[src/rtl/lcd_12864_pkg.sv]
// ---------------------------------------------------------------------------
// lcd_12864_pkg
// Shared types and constants for the ST7920 12864 LCD read-side engine.
//   rd_state_t     : top-level read FSM states
//   pulse_phase_t  : phases of one E strobe inside lcd_12864_rd_pulse
//   RS_CMD/RS_DATA : register-select encodings (BF/AC read vs RAM data read)
//   T_*_DEF        : default timing in clk cycles at 50 MHz
//   BF_BIT         : busy-flag bit position in a BF/AC read
// ---------------------------------------------------------------------------
package lcd_12864_pkg;

    typedef enum logic [2:0] {
        ST_IDLE,
        ST_POLL,
        ST_CHECK,
        ST_MAIN,
        ST_DONE
    } rd_state_t;

    typedef enum logic [1:0] {
        PH_IDLE,
        PH_SETUP,
        PH_HIGH,
        PH_LOW
    } pulse_phase_t;

    localparam logic RS_CMD  = 1'b0;
    localparam logic RS_DATA = 1'b1;

    localparam int T_AS_DEF     = 4;    // >= 80 ns RS/RW setup
    localparam int T_PW_DEF     = 25;   // 500 ns E high, 500 ns E low
    localparam int POLL_MAX_DEF = 255;

    localparam int BF_BIT = 7;

endpackage

[src/rtl/lcd_12864_rd_pulse.sv]
// ---------------------------------------------------------------------------
// lcd_12864_rd_pulse
// Generates one read strobe on the LCD bus: SETUP (T_AS cycles, E low),
// E_HIGH (T_PW cycles), E_LOW (T_PW cycles). The data bus is captured on the
// last E_HIGH cycle. A go pulse restarts the sequence from SETUP at any time,
// including in the final E_LOW cycle, so back-to-back strobes have no gap.
// Ports:
//   clk_50M, rst   : clock, synchronous active-high reset
//   go             : start a strobe (single cycle)
//   rs             : register select for this strobe, latched at go
//   lcd_data_in    : LCD data bus input
//   lcd_e          : registered E strobe
//   lcd_rs         : latched RS, stable for the whole strobe
//   sample         : byte captured at the end of E_HIGH
//   done           : high in the last E_LOW cycle
// T_AS and T_PW must both be at least 1.
// ---------------------------------------------------------------------------
module lcd_12864_rd_pulse
    import lcd_12864_pkg::*;
#(
    parameter int T_AS = T_AS_DEF,
    parameter int T_PW = T_PW_DEF
) (
    input  logic       clk_50M,
    input  logic       rst,
    input  logic       go,
    input  logic       rs,
    input  logic [7:0] lcd_data_in,
    output logic       lcd_e,
    output logic       lcd_rs,
    output logic [7:0] sample,
    output logic       done
);

    localparam int T_MAX = (T_AS > T_PW) ? T_AS : T_PW;
    localparam int CW    = $clog2(T_MAX + 1);
    localparam logic [CW-1:0] AS_LAST = CW'(T_AS - 1);
    localparam logic [CW-1:0] PW_LAST = CW'(T_PW - 1);

    pulse_phase_t  phase_reg;
    logic [CW-1:0] timer_reg;
    logic          e_reg;
    logic          rs_reg;
    logic [7:0]    sample_reg;

    assign lcd_e  = e_reg;
    assign lcd_rs = rs_reg;
    assign sample = sample_reg;
    assign done   = (phase_reg == PH_LOW) && (timer_reg == PW_LAST);

    always_ff @(posedge clk_50M) begin
        if (rst) begin
            phase_reg  <= PH_IDLE;
            timer_reg  <= '0;
            e_reg      <= 1'b0;
            rs_reg     <= 1'b0;
            sample_reg <= '0;
        end else if (go) begin
            phase_reg <= PH_SETUP;
            timer_reg <= '0;
            e_reg     <= 1'b0;
            rs_reg    <= rs;
        end else begin
            case (phase_reg)
                PH_SETUP: begin
                    if (timer_reg == AS_LAST) begin
                        phase_reg <= PH_HIGH;
                        timer_reg <= '0;
                        e_reg     <= 1'b1;
                    end else begin
                        timer_reg <= timer_reg + 1'b1;
                    end
                end
                PH_HIGH: begin
                    if (timer_reg == PW_LAST) begin
                        // ST7920 drives valid data while E is high; latch it
                        // just before E falls.
                        phase_reg  <= PH_LOW;
                        timer_reg  <= '0;
                        e_reg      <= 1'b0;
                        sample_reg <= lcd_data_in;
                    end else begin
                        timer_reg <= timer_reg + 1'b1;
                    end
                end
                PH_LOW: begin
                    if (timer_reg == PW_LAST) begin
                        phase_reg <= PH_IDLE;
                        timer_reg <= '0;
                        rs_reg    <= 1'b0;
                    end else begin
                        timer_reg <= timer_reg + 1'b1;
                    end
                end
                default: begin
                    timer_reg <= '0;
                end
            endcase
        end
    end

endmodule

[src/rtl/lcd_12864_reader.sv]
// ---------------------------------------------------------------------------
// lcd_12864_reader
// Read-side engine for the ST7920 12864 LCD 8-bit parallel bus. Performs
// BF/AC reads (RS=0) and DDRAM/GDRAM data reads (RS=1), optionally polling
// the busy flag before the main read. The top level muxes lcd_rs/lcd_rw/lcd_e
// with the write path using bus_own.
// Ports:
//   clk_50M, rst        : 50 MHz clock, synchronous active-high reset
//   rd_req/rd_ready     : request handshake (accept = rd_req & rd_ready)
//   rd_rs, rd_poll      : read type and poll enable, captured at accept
//   rd_valid            : one-cycle result strobe
//   rd_data, rd_busy    : result byte and busy bit (BF/AC reads only)
//   rd_timeout          : busy flag never cleared within POLL_MAX polls
//   bus_own             : engine owns the LCD bus (accept .. rd_valid)
//   lcd_rs/lcd_rw/lcd_e : LCD control lines
//   lcd_data_in         : LCD data bus input side
// Build option: define LCD_DUMMY_READ_EN to issue a discarded dummy strobe
// before every RAM data read.
// ---------------------------------------------------------------------------
module lcd_12864_reader
    import lcd_12864_pkg::*;
#(
    parameter int T_AS     = T_AS_DEF,
    parameter int T_PW     = T_PW_DEF,
    parameter int POLL_MAX = POLL_MAX_DEF
) (
    input  logic       clk_50M,
    input  logic       rst,
    input  logic       rd_req,
    input  logic       rd_rs,
    input  logic       rd_poll,
    output logic       rd_ready,
    output logic       rd_valid,
    output logic [7:0] rd_data,
    output logic       rd_busy,
    output logic       rd_timeout,
    output logic       bus_own,
    output logic       lcd_rs,
    output logic       lcd_rw,
    output logic       lcd_e,
    input  logic [7:0] lcd_data_in
);

`ifdef LCD_DUMMY_READ_EN
    localparam bit DUMMY_EN = 1'b1;
`else
    localparam bit DUMMY_EN = 1'b0;
`endif

    localparam logic [7:0] POLL_LIMIT = 8'(POLL_MAX);

    rd_state_t  state_reg;
    logic [7:0] poll_cnt_reg;
    logic       rs_req_reg;
    logic       dummy_reg;
    logic       rd_ready_reg;
    logic       rd_valid_reg;
    logic [7:0] rd_data_reg;
    logic       rd_busy_reg;
    logic       rd_timeout_reg;
    logic       bus_own_reg;

    logic       go;
    logic       go_rs;
    logic       pulse_done;
    logic [7:0] sample;
    logic       bf;
    logic       poll_more;

    assign bf        = sample[BF_BIT];
    assign poll_more = (poll_cnt_reg < POLL_LIMIT);

    assign rd_ready   = rd_ready_reg;
    assign rd_valid   = rd_valid_reg;
    assign rd_data    = rd_data_reg;
    assign rd_busy    = rd_busy_reg;
    assign rd_timeout = rd_timeout_reg;
    assign bus_own    = bus_own_reg;
    assign lcd_rw     = bus_own_reg;

    // Strobe launch is decoded from the current state so a new pulse starts on
    // the same edge as the state change, keeping strobes back-to-back.
    always_comb begin
        go    = 1'b0;
        go_rs = RS_CMD;
        case (state_reg)
            ST_IDLE: begin
                if (rd_req) begin
                    go    = 1'b1;
                    go_rs = rd_poll ? RS_CMD : rd_rs;
                end
            end
            ST_CHECK: begin
                if (!bf) begin
                    go    = 1'b1;
                    go_rs = rs_req_reg;
                end else if (poll_more) begin
                    go    = 1'b1;
                    go_rs = RS_CMD;
                end
            end
            ST_MAIN: begin
                if (pulse_done && dummy_reg) begin
                    go    = 1'b1;
                    go_rs = rs_req_reg;
                end
            end
            default: ;
        endcase
    end

    always_ff @(posedge clk_50M) begin
        if (rst) begin
            state_reg      <= ST_IDLE;
            poll_cnt_reg   <= '0;
            rs_req_reg     <= RS_CMD;
            dummy_reg      <= 1'b0;
            rd_ready_reg   <= 1'b1;
            rd_valid_reg   <= 1'b0;
            rd_data_reg    <= '0;
            rd_busy_reg    <= 1'b0;
            rd_timeout_reg <= 1'b0;
            bus_own_reg    <= 1'b0;
        end else begin
            rd_valid_reg <= 1'b0;
            case (state_reg)
                ST_IDLE: begin
                    if (rd_req) begin
                        state_reg      <= rd_poll ? ST_POLL : ST_MAIN;
                        poll_cnt_reg   <= '0;
                        rs_req_reg     <= rd_rs;
                        dummy_reg      <= DUMMY_EN && (rd_rs == RS_DATA);
                        rd_ready_reg   <= 1'b0;
                        rd_timeout_reg <= 1'b0;
                        bus_own_reg    <= 1'b1;
                    end
                end
                ST_POLL: begin
                    if (pulse_done) begin
                        state_reg <= ST_CHECK;
                    end
                end
                ST_CHECK: begin
                    if (!bf) begin
                        state_reg <= ST_MAIN;
                    end else if (poll_more) begin
                        poll_cnt_reg <= poll_cnt_reg + 8'd1;
                        state_reg    <= ST_POLL;
                    end else begin
                        // Give up: report the last poll sample as the result.
                        state_reg      <= ST_DONE;
                        rd_valid_reg   <= 1'b1;
                        rd_timeout_reg <= 1'b1;
                        rd_data_reg    <= sample;
                        rd_busy_reg    <= (rs_req_reg == RS_CMD) && bf;
                    end
                end
                ST_MAIN: begin
                    if (pulse_done) begin
                        if (dummy_reg) begin
                            // First RAM strobe after an address set is a dummy.
                            dummy_reg <= 1'b0;
                        end else begin
                            state_reg    <= ST_DONE;
                            rd_valid_reg <= 1'b1;
                            rd_data_reg  <= sample;
                            rd_busy_reg  <= (rs_req_reg == RS_CMD) && bf;
                        end
                    end
                end
                ST_DONE: begin
                    state_reg    <= ST_IDLE;
                    rd_ready_reg <= 1'b1;
                    bus_own_reg  <= 1'b0;
                end
                default: begin
                    state_reg <= ST_IDLE;
                end
            endcase
        end
    end

    lcd_12864_rd_pulse #(
        .T_AS (T_AS),
        .T_PW (T_PW)
    ) u_pulse (
        .clk_50M     (clk_50M),
        .rst         (rst),
        .go          (go),
        .rs          (go_rs),
        .lcd_data_in (lcd_data_in),
        .lcd_e       (lcd_e),
        .lcd_rs      (lcd_rs),
        .sample      (sample),
        .done        (pulse_done)
    );

endmodule

[config.mk]
export PLATFORM = asap7
export DESIGN_NAME = lcd_12864_reader
export DESIGN_NICKNAME = d
export VERILOG_FILES = /design/src/rtl/lcd_12864_pkg.sv /design/src/rtl/lcd_12864_rd_pulse.sv /design/src/rtl/lcd_12864_reader.sv
export SDC_FILE = /design/constraint.sdc
export NUM_CORES = 1
export LEC_CHECK = 0
export BUFFER_PORTS_ARGS = -buffer_cell BUFx2_ASAP7_75t_R
export CORE_AREA = 1.5 1.5 13.2 13.4
export CORNER = BC
export DETAILED_ROUTE_END_ITERATION = 7
export DIE_AREA = 0 0 14.7 14.9
export GPL_TIMING_DRIVEN = 1
export HOLD_SLACK_MARGIN = 2.0
export SLEW_MARGIN = 20
export SYNTH_ARGS = -nofsm -noshare
export SYNTH_HDL_FRONTEND = slang
export SYNTH_SLANG_ARGS = --single-unit
export TNS_END_PERCENT = 1
[constraint.sdc]
# times in ps, capacitances in fF
create_clock -name clk_50M -period 210 [get_ports clk_50M]
set_input_delay 21 -clock clk_50M [delete_from_list [all_inputs] [get_ports clk_50M]]
set_output_delay 21 -clock clk_50M [all_outputs]
set_load 1 [all_outputs]
==> results of run 1 <==
-- through the flow --
step	hold slack, ps	utilization [%]	instances	instance area, µm²	setup WS, ps
floorplan	26.5	-	245	33.2	11.7
global placement	35.2	28.2	363	38.1	10.3
detailed placement	35.3	28.2	363	38.1	7.76
CTS	4.02	29.2	380	39.5	10.1
global route	3.94	29.2	380	39.5	3.86
finish	4.20	29.2	380	39.5	9.67
-- worst min-delay path by stage --
stage	endpoint
6_report	poll_cnt_reg[0]
5_1_grt	poll_cnt_reg[0]
3_3_place_gp	rd_ready
3_5_place_dp	rd_ready
2_1_floorplan	u_pulse.sample[0]
4_1_cts	poll_cnt_reg[0]
-- where the power goes --
| part | switching, mW | internal [mW] | leakage (nW) | total [mW] |
|---|---|---|---|---|
| logic | 0.0494 | 0.0396 | 15.4 | 0.0890 |
| clock network | 0.0992 | 0.0719 | 0.516 | 0.171 |
| registers | 0.00434 | 0.308 | 6.88 | 0.312 |
-- metal layers --
layer | vias up | global-route usage (%)
M1 | 987 | -
M2 | 1260 | 8.47
M3 | 79 | 7.47
M4 | 30 | 1.17
M5 | 0 | 1.22
M6 | 0 | 0
M7 | - | 0
-- critical path, delay by kind of cell (launching register included) --
| kind | cells | cell delay, ps |
|---|---|---|
| AND/OR/NAND/NOR | 2 | 92 |
| flip-flops | 1 | 43 |
| AO/OA/AOI/OAI | 2 | 56 |
-- layout make-up --
type | count | area, µm²
fill | 611 | 95.9
inverter | 34 | 1.49
clock buffer | 7 | 0.656
tap | 86 | 2.51
timing repair buffer | 60 | 4.71
sequential | 42 | 12.2
clock inverter | 1 | 0.0729
multi-input combinational | 150 | 17.8
-- repair_timing --
item | CTS | global route
gates resized for setup | 0 | 0
endpoints found under the setup margin | 0 | 0
hold endpoints to repair | 9 | 0
hold buffers | 9 | 0
-- cell families after synthesis --
group	after synthesis	synth area share (%)
buffers and inverters	53	9.36
AOI/OAI and AO/OA	76	32.1
and+or+nand+nor	72	20.7
DFF	42	36.9
xor gates and xnor gates	2	0.967
-- cells in the final DEF (no fill, tap or decap), drive strengths merged, types with 2 or more instances in the layout --
master | netlist | routed
NAND2 | 7 | 7
AND3 | 6 | 6
AOI211 | 24 | 24
OR4 | 4 | 4
AND5 | 4 | 4
OR3 | 11 | 11
AOI221 | 3 | 3
BUF | 19 | 67
OAI21 | 6 | 6
AND2 | 12 | 12
OR5 | 6 | 6
DFFHQN | 42 | 42
NOR2 | 10 | 10
OR2 | 3 | 3
OA211 | 15 | 15
AND4 | 8 | 8
AOI21 | 2 | 2
INV | 34 | 35
AO21 | 7 | 7
OA21 | 9 | 9
==> run summary, run 1 <==
The run finished with clean final reports. The run gives 660 µm as the total detailed-routing wirelength. For this run, the post-layout net count is 306. The dominant cell type by area after synthesis is DFFHQNx1_ASAP7_75t_R. The die is 14.9 µm tall. Counting I/O delays and the setup requirement, the final critical path takes 200 ps. On the final layout, the worst clock skew is 2.49 ps.

In this run the power density over the cells is 14500 nW/µm². The signed area change from the synthesized netlist to the final layout is 19.1%. The run gives 572 µW as the final total power.

In the post-synthesis netlist, the biggest area contributors are DFFHQNx1_ASAP7_75t_R (37%), AOI211x1_ASAP7_75t_R (13%), OA211x2_ASAP7_75t_R (5.3%). The H-tree generated during clock tree synthesis spans 2 levels. The count of buffers from port buffering works out to 28. The tool flagged a number of max-cap violations equal to 0. In the final layout, the share of cells above drive strength 1 is 39.5%. The worst setup path is launched from a flip-flop. Traced cell by cell, the critical path runs through OR5x1, OR5x1, OAI21x1, OA211x2.

The number of synthesized register bits works out to 42. The worst min-delay path startpoint was rst. The largest buffer count on any clock path is 2. Signal routing reaches up to M5. The routed length on M3 is 323 µm. Counting instances in the post-synthesis netlist gives the leading cell types as DFFHQNx1_ASAP7_75t_R (42), INVx1_ASAP7_75t_R (34), AOI211x1_ASAP7_75t_R (24).

Post-synthesis async set-or-reset flop share: 0%. The number of cells on the worst reg-to-reg path is 4. 0 antenna diodes ended up in the layout.

The final global-route overflow total is 0, and the I/O pin count is 29. In the synthesized netlist the dominant register cell turns out to be DFFHQNx1_ASAP7_75t_R. The logs give 37 for the number of distinct library cells after synthesis and 258 for the net count of the mapped netlist. The number of global-route vias before repair is 2362, and the number of pins with negative max-slew slack in the final report is 0. The root buffer cell chosen for the clock tree is BUFx4_ASAP7_75t_R. The worst hold path class is in2reg. The nature of the critical path endpoint is a flip-flop. In this design, the critical path's most frequently occurring cell is OR5x1_ASAP7_75t_R. The average instance in the mapped netlist occupies 0.135 µm².

The final-report hold violation count was 0. The floorplan step defined a die boundary enclosing 219 µm². Headroom to the max-slew limit came out at 80.8%.

The maximum clock rate was 4990 MHz; the clock transition time at the flip-flop clock pins of the worst setup and hold paths was 18 ps. Counting instances, the worst hold path has a depth of 3. Setup repair after global routing left no endpoint under its margin. The total of warnings raised by yosys was 1.

The routed length per placed instance works out to 1.74 µm. The run gives 235 ps as the data arrival time of the critical path. Entering global routing, the biggest net connects 20 pins.

For this design, the sink count on the clock tree is 42. Once the floorplan was initialized, standard cells occupied 24.5% of the core. The combined area of all synthesized cells came out at 33.2 µm². TritonCTS built the clock tree. Across all register-to-register paths, the minimum setup slack is 10 ps. By instance count, the leading cell after synthesis is DFFHQNx1_ASAP7_75t_R. Total track usage: 3.77%.

For the worst-skew pair, the clock arrives at the later sink with an insertion delay of 42 ps. The half-perimeter wire length of the detailed placement result is 521 µm, and the post-route M2 wirelength is 276 µm. The tools report the number of detailed-routing iterations run before antenna repair as 2. The end of the worst register-to-register path was rd_data[7]. VDD sags by at most 0.00378 V. Summed over all failing endpoints, the final setup total negative slack is 0 ps. The most critical setup path has its endpoint at rd_data[7].

The placer congestion estimate is 0.535, and the pin slew with the least headroom to its limit is 61.4 ps. In the routed layout, each cell is associated on average with a via count of 6.20. Tracing the worst setup path back leads to its startpoint at poll_cnt_reg[3]. Of the available clock period, the critical path in the final layout requires 95.4%. The first global-routing pass estimated 1090 µm of wire. The total vias in the final route is 2356, and the final routed DRC violation total is 0.

For this run, the register share of the synthesized area comes to 36.9%. After floorplanning, the core was divided into 43 placement rows. In this design, the stage delay of the slowest critical-path cell is 51 ps.

Detailed routing placed a total of 30 µm of wire on M4. By startpoint and endpoint, the worst setup path is classified as reg2reg. The tools report the startpoint of the worst-slack reg-to-reg timing path as poll_cnt_reg[3]. In this run, the number of DRC markers left after iteration 0 of detailed routing was 84. The post-detailed-route count of antenna-violating nets was 0. Number of setup violations in the final report: 0. The cell with the largest stage delay on the worst path was OR5x1_ASAP7_75t_R. The number of buffers inserted to repair setup after CTS was 0; the width of the die was 14.7 µm.

The synthesized design devotes to its leading area cell type 36.9% of total area. The core region is 135 µm². In this run the worst path has a maximum fanout of 10. For this design the static power due to leakage is 22.8 nW. The cell count after synthesis came out at 245. The required time of the critical path is 245 ps, and the number of buffers added by the clock tree synthesis step is 5.
No activity file was read; power rests on OpenSTA's default activity.
==> run 2, diff against run 1 <==
--- a/config.mk
+++ b/config.mk
@@ -5,13 +5,15 @@
 export SDC_FILE = /design/constraint.sdc
 export NUM_CORES = 1
 export LEC_CHECK = 0
+export ABC_AREA = 1
 export BUFFER_PORTS_ARGS = -buffer_cell BUFx2_ASAP7_75t_R
-export CORE_AREA = 1.5 1.5 13.2 13.4
+export CORE_AREA = 1.5 1.5 9.4 9.6
 export CORNER = BC
 export DETAILED_ROUTE_END_ITERATION = 7
-export DIE_AREA = 0 0 14.7 14.9
+export DIE_AREA = 0 0 10.9 11.1
 export GPL_TIMING_DRIVEN = 1
 export HOLD_SLACK_MARGIN = 2.0
+export PLACE_DENSITY = 0.8
 export SLEW_MARGIN = 20
 export SYNTH_ARGS = -nofsm -noshare
 export SYNTH_HDL_FRONTEND = slang
==> run 2 against run 1 <==
Largest cell class unchanged; clock power down 11%; worst setup slack gained 5.6 ps; highest routed layer unchanged; critical path type unchanged; design area rose by 2.6%; critical endpoint is now rd_data[3]; utilization up 37 points; global-route usage grew 2.1 points; largest power group unchanged.
==> run summary, run 2 <==
Leading post-synthesis cells by instance count: DFFHQNx1_ASAP7_75t_R (42), INVx1_ASAP7_75t_R (37), AOI21x1_ASAP7_75t_R (35) (was DFFHQNx1_ASAP7_75t_R (42), INVx1_ASAP7_75t_R (34), AOI211x1_ASAP7_75t_R (24)). For the total track usage, the log shows 5.89% (was 3.77%). The run gives 223 ps (was 235 ps) as the data arrival time of the critical path. The DRC marker count from the first detailed-route iteration is 59 (was 84), and the total die area is 121 µm² (was 219 µm²).

Most common cell after layout, fill and taps aside: BUFx2_ASAP7_75t_R (was DFFHQNx1_ASAP7_75t_R). The post-route setup TNS was 0 ps (unchanged); the clock transition time at the flip-flop clock pins of the worst setup and hold paths was 30 ps (was 18 ps). For the maximum clock rate, the log shows 5130 MHz (was 4990 MHz). For the total of warnings raised by yosys, the log shows 1 (unchanged).

The half-perimeter wire length of the detailed placement result was 439 µm (was 521 µm). Setup repair after global routing left no endpoint under its margin. Class of the most critical setup path: reg2reg (unchanged). The pin slew with the least headroom to its limit works out to 80.3 ps (was 61.4 ps). The logs give 238 ps (was 245 ps) for the required time of the critical path and 0.00413 V (was 0.00378 V) for the worst vdd rail ir drop.

The run finished with clean final reports. The number of cells produced by synthesis was 276 (was 245); the number of detailed-routing iterations run before antenna repair was 3 (was 2). The simple logic cell fraction of the synthesized area came out at 30.7% (was 20.7%).

For the largest buffer count on any clock path, the log shows 2 (unchanged). The worst hold path class is in2reg (unchanged). The global-route wire length before repair is 960 µm (was 1090 µm). Family with the most delay on the worst path: simple AND/OR/NAND/NOR gates (unchanged). Combined area of all synthesized cells: 35.5 µm² (was 33.2 µm²). The reported max-cap violation count is 0 (unchanged), and the fraction of synthesized cell area taken by the top area cell type is 34.5% (was 36.9%).

Cell with the largest stage delay on the worst path: DFFHQNx1_ASAP7_75t_R (was OR5x1_ASAP7_75t_R). The tools report the number of levels the H-tree was split into as 2 (unchanged). The tools report the number of buffers inserted by hold repair at cts as 10 (was 9). The I/O pin count was 29 (unchanged); the layout net count was 336 (was 306). The post-route cell area came out at 40.5 µm² (was 39.5 µm²).

The logs give 0 (unchanged) for the antenna diode count and 0 (unchanged) for the number of setup violations in the final report. The area of placed instances is 39.2 µm² (was 38.1 µm²). The width of the die works out to 10.9 µm (was 14.7 µm).

Dominant cell type by area after synthesis: DFFHQNx1_ASAP7_75t_R (unchanged). For the final global-route overflow total, the log shows 0 (unchanged). The run gives 25.2 nW (was 22.8 nW) as the leakage power summed over all cells. Average cell area after synthesis: 0.129 µm² (was 0.135 µm²).

Biggest area contributors in the synthesized netlist: DFFHQNx1_ASAP7_75t_R (34%), AOI21x1_ASAP7_75t_R (11%), NAND3x1_ASAP7_75t_R (8.1%) (was DFFHQNx1_ASAP7_75t_R (37%), AOI211x1_ASAP7_75t_R (13%), OA211x2_ASAP7_75t_R (5.3%)). The post-synthesis share of cell area spent on full adders, half adders and majority gates came out at 0% (unchanged). The total detailed-routing wirelength is 555 µm (was 660 µm). The launching element type of the critical path is a flip-flop (unchanged). The logs give 29 (was 43) for the placement row count and 0 (unchanged) for the final-report hold violation count. The logs give 0 (unchanged) for the number of pins with negative max-slew slack in the final report and 40 ps (was 42 ps) for the source-to-sink clock delay at the later pin of the worst-skew pair. For the number of buffers added by the clock tree synthesis step, the log shows 5 (unchanged). Root buffer cell: BUFx2_ASAP7_75t_R (was BUFx4_ASAP7_75t_R). The commonest register cell after synthesis was DFFHQNx1_ASAP7_75t_R (unchanged). The post-detailed-route count of antenna-violating nets is 0 (unchanged), and the number of vias per cell after detailed routing is 6.05 (was 6.20). The cell with the most instances after synthesis is DFFHQNx1_ASAP7_75t_R (unchanged). The number of synthesized register bits came out at 42 (unchanged).

The areal power density over the cells came out at 15300 nW/µm² (was 14500 nW/µm²). Placer congestion estimate: 0.517 (was 0.535). The routed length per placed instance is 1.45 µm (was 1.74 µm), and the pin count of the biggest net entering global routing is 21 (was 20). Nature of the critical path endpoint: a flip-flop (unchanged).

Most numerous cell on the critical path: NAND3x1_ASAP7_75t_R (was OR5x1_ASAP7_75t_R). The total vias in the final route is 2312 (was 2356). The maximum single-stage delay on the critical path came out at 47 ps (was 51 ps). The run gives 74.9% (was 80.8%) as the worst slew margin relative to its limit.

The main combinational cell family by area after synthesis was simple AND/OR/NAND/NOR gates (was compound AO/OA/AOI/OAI gates). The TritonCTS sink count was 42 (unchanged). Cells along the critical path: INVx1, AND3x1, NAND3x1, BUFx3, NAND3x1, AOI21x1 (was OR5x1, OR5x1, OAI21x1, OA211x2). The post-synthesis share of cell area spent on xor and xnor gates was 2.26% (was 0.967%); the post-cts sizing count was 0 (unchanged). The total buffers and inverters traversed by the critical path came out at 2 (was 0). The tools report the worst clock skew on the final layout as 3.82 ps (was 2.49 ps).

Leading cell types in the layout, fill and taps excluded: BUFx2_ASAP7_75t_R (43), DFFHQNx1_ASAP7_75t_R (42), INVx1_ASAP7_75t_R (37) (was DFFHQNx1_ASAP7_75t_R (42), BUFx2_ASAP7_75t_R (39), INVx1_ASAP7_75t_R (34)). The number of buffers inserted to repair setup after CTS is 0 (unchanged). The final critical path time including I/O delays and setup was 195 ps (was 200 ps). For the number of global-route vias before repair, the log shows 2196 (was 2362).

TritonCTS built the clock tree. The share of the yosys chip area belonging to registers is 34.5% (was 36.9%), and the signed area change from the synthesized netlist to the final layout is 14.2% (was 19.1%). The final routed DRC violation total was 0 (unchanged).

Placeable core area: 61.7 µm² (was 135 µm²). The worst-case register-to-register setup slack was 15 ps (was 10 ps); the count of buffers from port buffering was 28 (unchanged). The initial cell density of the core is 57.5% (was 24.5%), and the final cycle utilization of the critical path is 92.7% (was 95.4%). The run gives 289 (was 258) as the net count of the mapped netlist.

The share of the synthesized area in compound gates (AO/OA/AOI/OAI) came out at 24.0% (was 32.1%). The highest net fanout along the worst path came out at 13 (was 10). The post-synthesis async set-or-reset flop share works out to 0% (unchanged). The fraction of layout instances using a drive strength above 1 came out at 29.6% (was 39.5%).

The number of distinct library cells after synthesis is 30 (was 37), and the vertical die dimension is 11.1 µm (was 14.9 µm).
==> run 2: cell count changes after synthesis, moves of 8 or more <==
cell,delta
AOI21x1_ASAP7_75t_R,+33
NAND3x1_ASAP7_75t_R,+18
AO21x1_ASAP7_75t_R,+16
NAND2x1_ASAP7_75t_R,+20
OR3x1_ASAP7_75t_R,-10
AOI211x1_ASAP7_75t_R,-24
OA211x2_ASAP7_75t_R,-14
OAI21x1_ASAP7_75t_R,+8
NOR2x1_ASAP7_75t_R,+14
==> run 2: tightest hold or removal path: stages <==
cell                 delay (ps)
BUFx2_ASAP7_75t_R            13
AO21x1_ASAP7_75t_R           18
AOI21x1_ASAP7_75t_R           7
==> run 2: area by class of cell <==
type	instances	area (µm²)
Fill cell	318	21.2
Timing Repair Buffer	50	3.94
Clock inverter	2	0.146
Inverter	40	1.84
Sequential cell	42	12.2
Clock buffer	6	0.481
Tap cell	58	1.69
Multi-Input combinational cell	184	20.2
==> run 2: kinds of logic after synthesis <==
group / after synthesis
buffers and inverters: 50
DFF: 42
AOI/OAI and AO/OA: 79
xor gates and xnor gates: 5
and+or+nand+nor: 100
==> run 2: per-stage QoR <==
stage	util [%]	std cells	hold WS (ps)	power, mW	worst slack, ps
final	65.7	382	5.51	0.620	15.3
after global placement	63.5	364	36.2	0.475	22.1
after CTS	65.7	382	4.99	0.623	16.9
after floorplan	-	276	27.4	0.460	20.5
after global routing	65.7	382	3.98	0.637	8.30
after detailed placement	63.5	364	36.7	0.475	19.3
==> run 2: power by group <==
part | internal (mW) | switching (mW)
registers | 0.312 | 0.00665
clock network | 0.0493 | 0.103
logic | 0.0537 | 0.0946
==> run 2: worst paths after layout <==
kind,startpoint,to,depth (start not counted)
min reg2reg,poll_cnt_reg[7],poll_cnt_reg[7],1
max reg2reg,state_reg[1],rd_data[3],6
max,state_reg[1],rd_data[3],6
min,rd_req,rd_timeout,3
==> run 2: metal layers <==
metal  vias up  routed length, µm  track usage [%]
M1         980                  -                -
M6           0                  0                0
M4          22                 34             2.02
M2        1241                218             12.5
M7           -                  0                0
M3          69                283             12.3
M5           0                 20             1.68
==> run 3, diff against run 2 <==
--- a/config.mk
+++ b/config.mk
@@ -7,13 +7,14 @@
 export LEC_CHECK = 0
 export ABC_AREA = 1
 export BUFFER_PORTS_ARGS = -buffer_cell BUFx2_ASAP7_75t_R
-export CORE_AREA = 1.5 1.5 9.4 9.6
+export CORE_AREA = 1.5 1.5 10.1 10.3
 export CORNER = BC
 export DETAILED_ROUTE_END_ITERATION = 7
-export DIE_AREA = 0 0 10.9 11.1
+export DIE_AREA = 0 0 11.6 11.8
 export GPL_TIMING_DRIVEN = 1
 export HOLD_SLACK_MARGIN = 2.0
-export PLACE_DENSITY = 0.8
+export PLACE_DENSITY = 0.7
+export SKIP_CTS_REPAIR_TIMING = 1
 export SLEW_MARGIN = 20
 export SYNTH_ARGS = -nofsm -noshare
 export SYNTH_HDL_FRONTEND = slang
==> run 3 against run 2 <==
Design area is 0.61% higher; sequential share of layout area is 0.18 points lower; sequential power hardly changed; routed wire length is 0.90% lower; clock skew is 0.49 ps higher; clock power is 35% higher; largest cell class unchanged; combinational power hardly changed; via count is 1.9% lower; utilization is 11 points lower; critical path type unchanged; final cell count is 0.79% higher; worst setup slack worse by 2.9 ps.
==> run summary, run 3 (same netlist as run 2, synthesis figures left out) <==
The flow ran to the end, and the final reports show no timing, DRC or antenna violations. The most common cell after layout, fill and taps aside was BUFx2_ASAP7_75t_R (unchanged). The width of the die was 11.6 µm (was 10.9 µm); the final-report hold violation count was 0 (unchanged). The antenna diode count is 0 (unchanged). The tools report the total track usage as 5.14% (was 5.89%). For the layout net count, the log shows 333 (was 336).

The worst slew margin relative to its limit is 76.5% (was 74.9%), and the maximum clock rate is 5060 MHz (was 5130 MHz). Most numerous cell on the critical path: OAI21x1_ASAP7_75t_R (was NAND3x1_ASAP7_75t_R). TritonCTS built the clock tree.

The required time of the critical path is 238 ps (about the same), and the final cycle utilization of the critical path is 94.1% (was 92.7%). The run gives 39.2 µm² (unchanged) as the area of placed instances. The total vias in the final route was 2267 (was 2312). The worst hold path class was in2reg (unchanged). The clock transition time at the flip-flop clock pins of the worst setup and hold paths works out to 29 ps (was 30 ps).

The post-detailed-route count of antenna-violating nets was 0 (unchanged). The I/O pin count came out at 29 (unchanged). The post-route cell area came out at 40.8 µm² (was 40.5 µm²). The placement row count was 32 (was 29).

The total detailed-routing wirelength is 550 µm (was 555 µm), and the fraction of layout instances using a drive strength above 1 is 29.0% (was 29.6%). The half-perimeter wire length of the detailed placement result was 437 µm (was 439 µm); the number of instances in the placed design was 368 (was 364). The worst slack at placement is 18.1 ps (was 19.3 ps), and the global-route wire length before repair is 934 µm (was 960 µm). Placer congestion estimate: 0.524 (was 0.517). The slack of the critical path is 12.3 ps (was 15.3 ps), and the total die area is 137 µm² (was 121 µm²). Setup repair after global routing left no endpoint under its margin. Launching element type of the critical path: a flip-flop (unchanged).

The pin slew with the least headroom to its limit is 75.3 ps (was 80.3 ps), and the leakage power summed over all cells is 25.2 nW (about the same). The cell with the largest stage delay on the worst path is DFFHQNx1_ASAP7_75t_R (unchanged). The areal power density over the cells is 16500 nW/µm² (was 15300 nW/µm²). The worst vdd rail ir drop is 0.00385 V (was 0.00413 V). The number of vias per cell after detailed routing was 5.89 (was 6.05); the final global-route overflow total was 0 (unchanged). The number of buffers added by the clock tree synthesis step was 5 (unchanged); the placeable core area was 74.2 µm² (was 61.7 µm²).

The maximum single-stage delay on the critical path came out at 51 ps (was 47 ps). The final critical path time including I/O delays and setup came out at 198 ps (was 195 ps). The run gives 3 (unchanged) as the number of detailed-routing iterations run before antenna repair.

The signed area change from the synthesized netlist to the final layout was 14.9% (was 14.2%); the post-route setup TNS was 0 ps (unchanged). Highest net fanout along the worst path: 9 (was 13). The tools report the number of setup violations in the final report as 0 (unchanged). The source-to-sink clock delay at the later pin of the worst-skew pair was 41 ps (was 40 ps); the filler cell count was 403 (was 318). The final standard cell count with taps included and fillers excluded is 385 (was 382), and the reported max-cap violation count is 0 (unchanged).

For the worst clock skew on the final layout, the log shows 4.30 ps (was 3.82 ps). Count of buffers from port buffering: 28 (unchanged). The number of global-route vias before repair is 2168 (was 2196). Cells along the critical path: NOR2x1, NAND2x2, NOR3x1, OAI21x1, OAI21x1, AOI21x1 (was INVx1, AND3x1, NAND3x1, BUFx3, NAND3x1, AOI21x1). The vertical die dimension is 11.8 µm (was 11.1 µm). Largest buffer count on any clock path: 2 (unchanged). The class of the most critical setup path is reg2reg (unchanged).

The logs give 23 (was 59) for the DRC marker count from the first detailed-route iteration and 47.9% (was 57.5%) for the initial cell density of the core. Leading cell types in the layout, fill and taps excluded: BUFx2_ASAP7_75t_R (43), DFFHQNx1_ASAP7_75t_R (42), INVx1_ASAP7_75t_R (37) (unchanged). The routed length per placed instance came out at 1.43 µm (was 1.45 µm). The tools report the final routed DRC violation total as 0 (unchanged). The total buffers and inverters traversed by the critical path came out at 0 (was 2).

The data arrival time of the critical path was 225 ps (was 223 ps). The TritonCTS sink count was 42 (unchanged). The tools report the number of levels the H-tree was split into as 2 (unchanged). Number of pins with negative max-slew slack in the final report: 0 (unchanged). The nature of the critical path endpoint was a flip-flop (unchanged).

Root buffer cell: BUFx2_ASAP7_75t_R (unchanged). Family with the most delay on the worst path: simple AND/OR/NAND/NOR gates (unchanged). Pin count of the biggest net entering global routing: 17 (was 21).
-- run 3: routing by layer --
metal	GRT usage (%)	routed length, µm
M2	10.5	210
M3	11.2	283
M4	1.88	35
M5	1.30	20
M6	0	0
M7	0	0
-- run 3: cell type report --
class	instances	area, µm²	area share (%)
Multi-Input combinational cell	184	20.2	49.5
Sequential cell	42	12.2	30.0
Timing Repair Buffer	47	3.69	9.04
Tap cell	64	1.87	4.57
Inverter	40	1.84	4.50
Clock buffer	7	0.875	2.14
Clock inverter	1	0.0729	0.179
-- run 3: where the power goes --
part / total [mW] / switching, mW / internal, mW
sequential: 0.319 / 0.00681 / 0.312
combinational: 0.148 / 0.0942 / 0.0535
clock: 0.207 / 0.103 / 0.104
-- run 3: final timing paths --
kind,depth (start not counted),from,to,slack [ps]
setup reg to reg,6,poll_cnt_reg[3],u_pulse.sample[3],12
setup / recovery,6,poll_cnt_reg[3],u_pulse.sample[3],12
hold / removal,3,rd_req,rd_timeout,4
hold reg to reg,1,rd_timeout,rd_timeout,38
-- run 3: worst reg2reg max path: cells and delay by family, from the launching register on --
family	cells	stage delay, ps
flip-flops	1	51
AND/OR/NAND/NOR	3	68
AO/OA/AOI/OAI	3	66
-- run 3: per-stage QoR --
step,utilization [%],hold slack [ps],power (mW)
after floorplan,-,27.4,0.460
after global placement,52.8,36.3,0.475
after detailed placement,52.8,36.7,0.476
after CTS,54.1,-4.87,0.674
after global routing,55.0,3.45,0.692
final,55.0,4.14,0.674
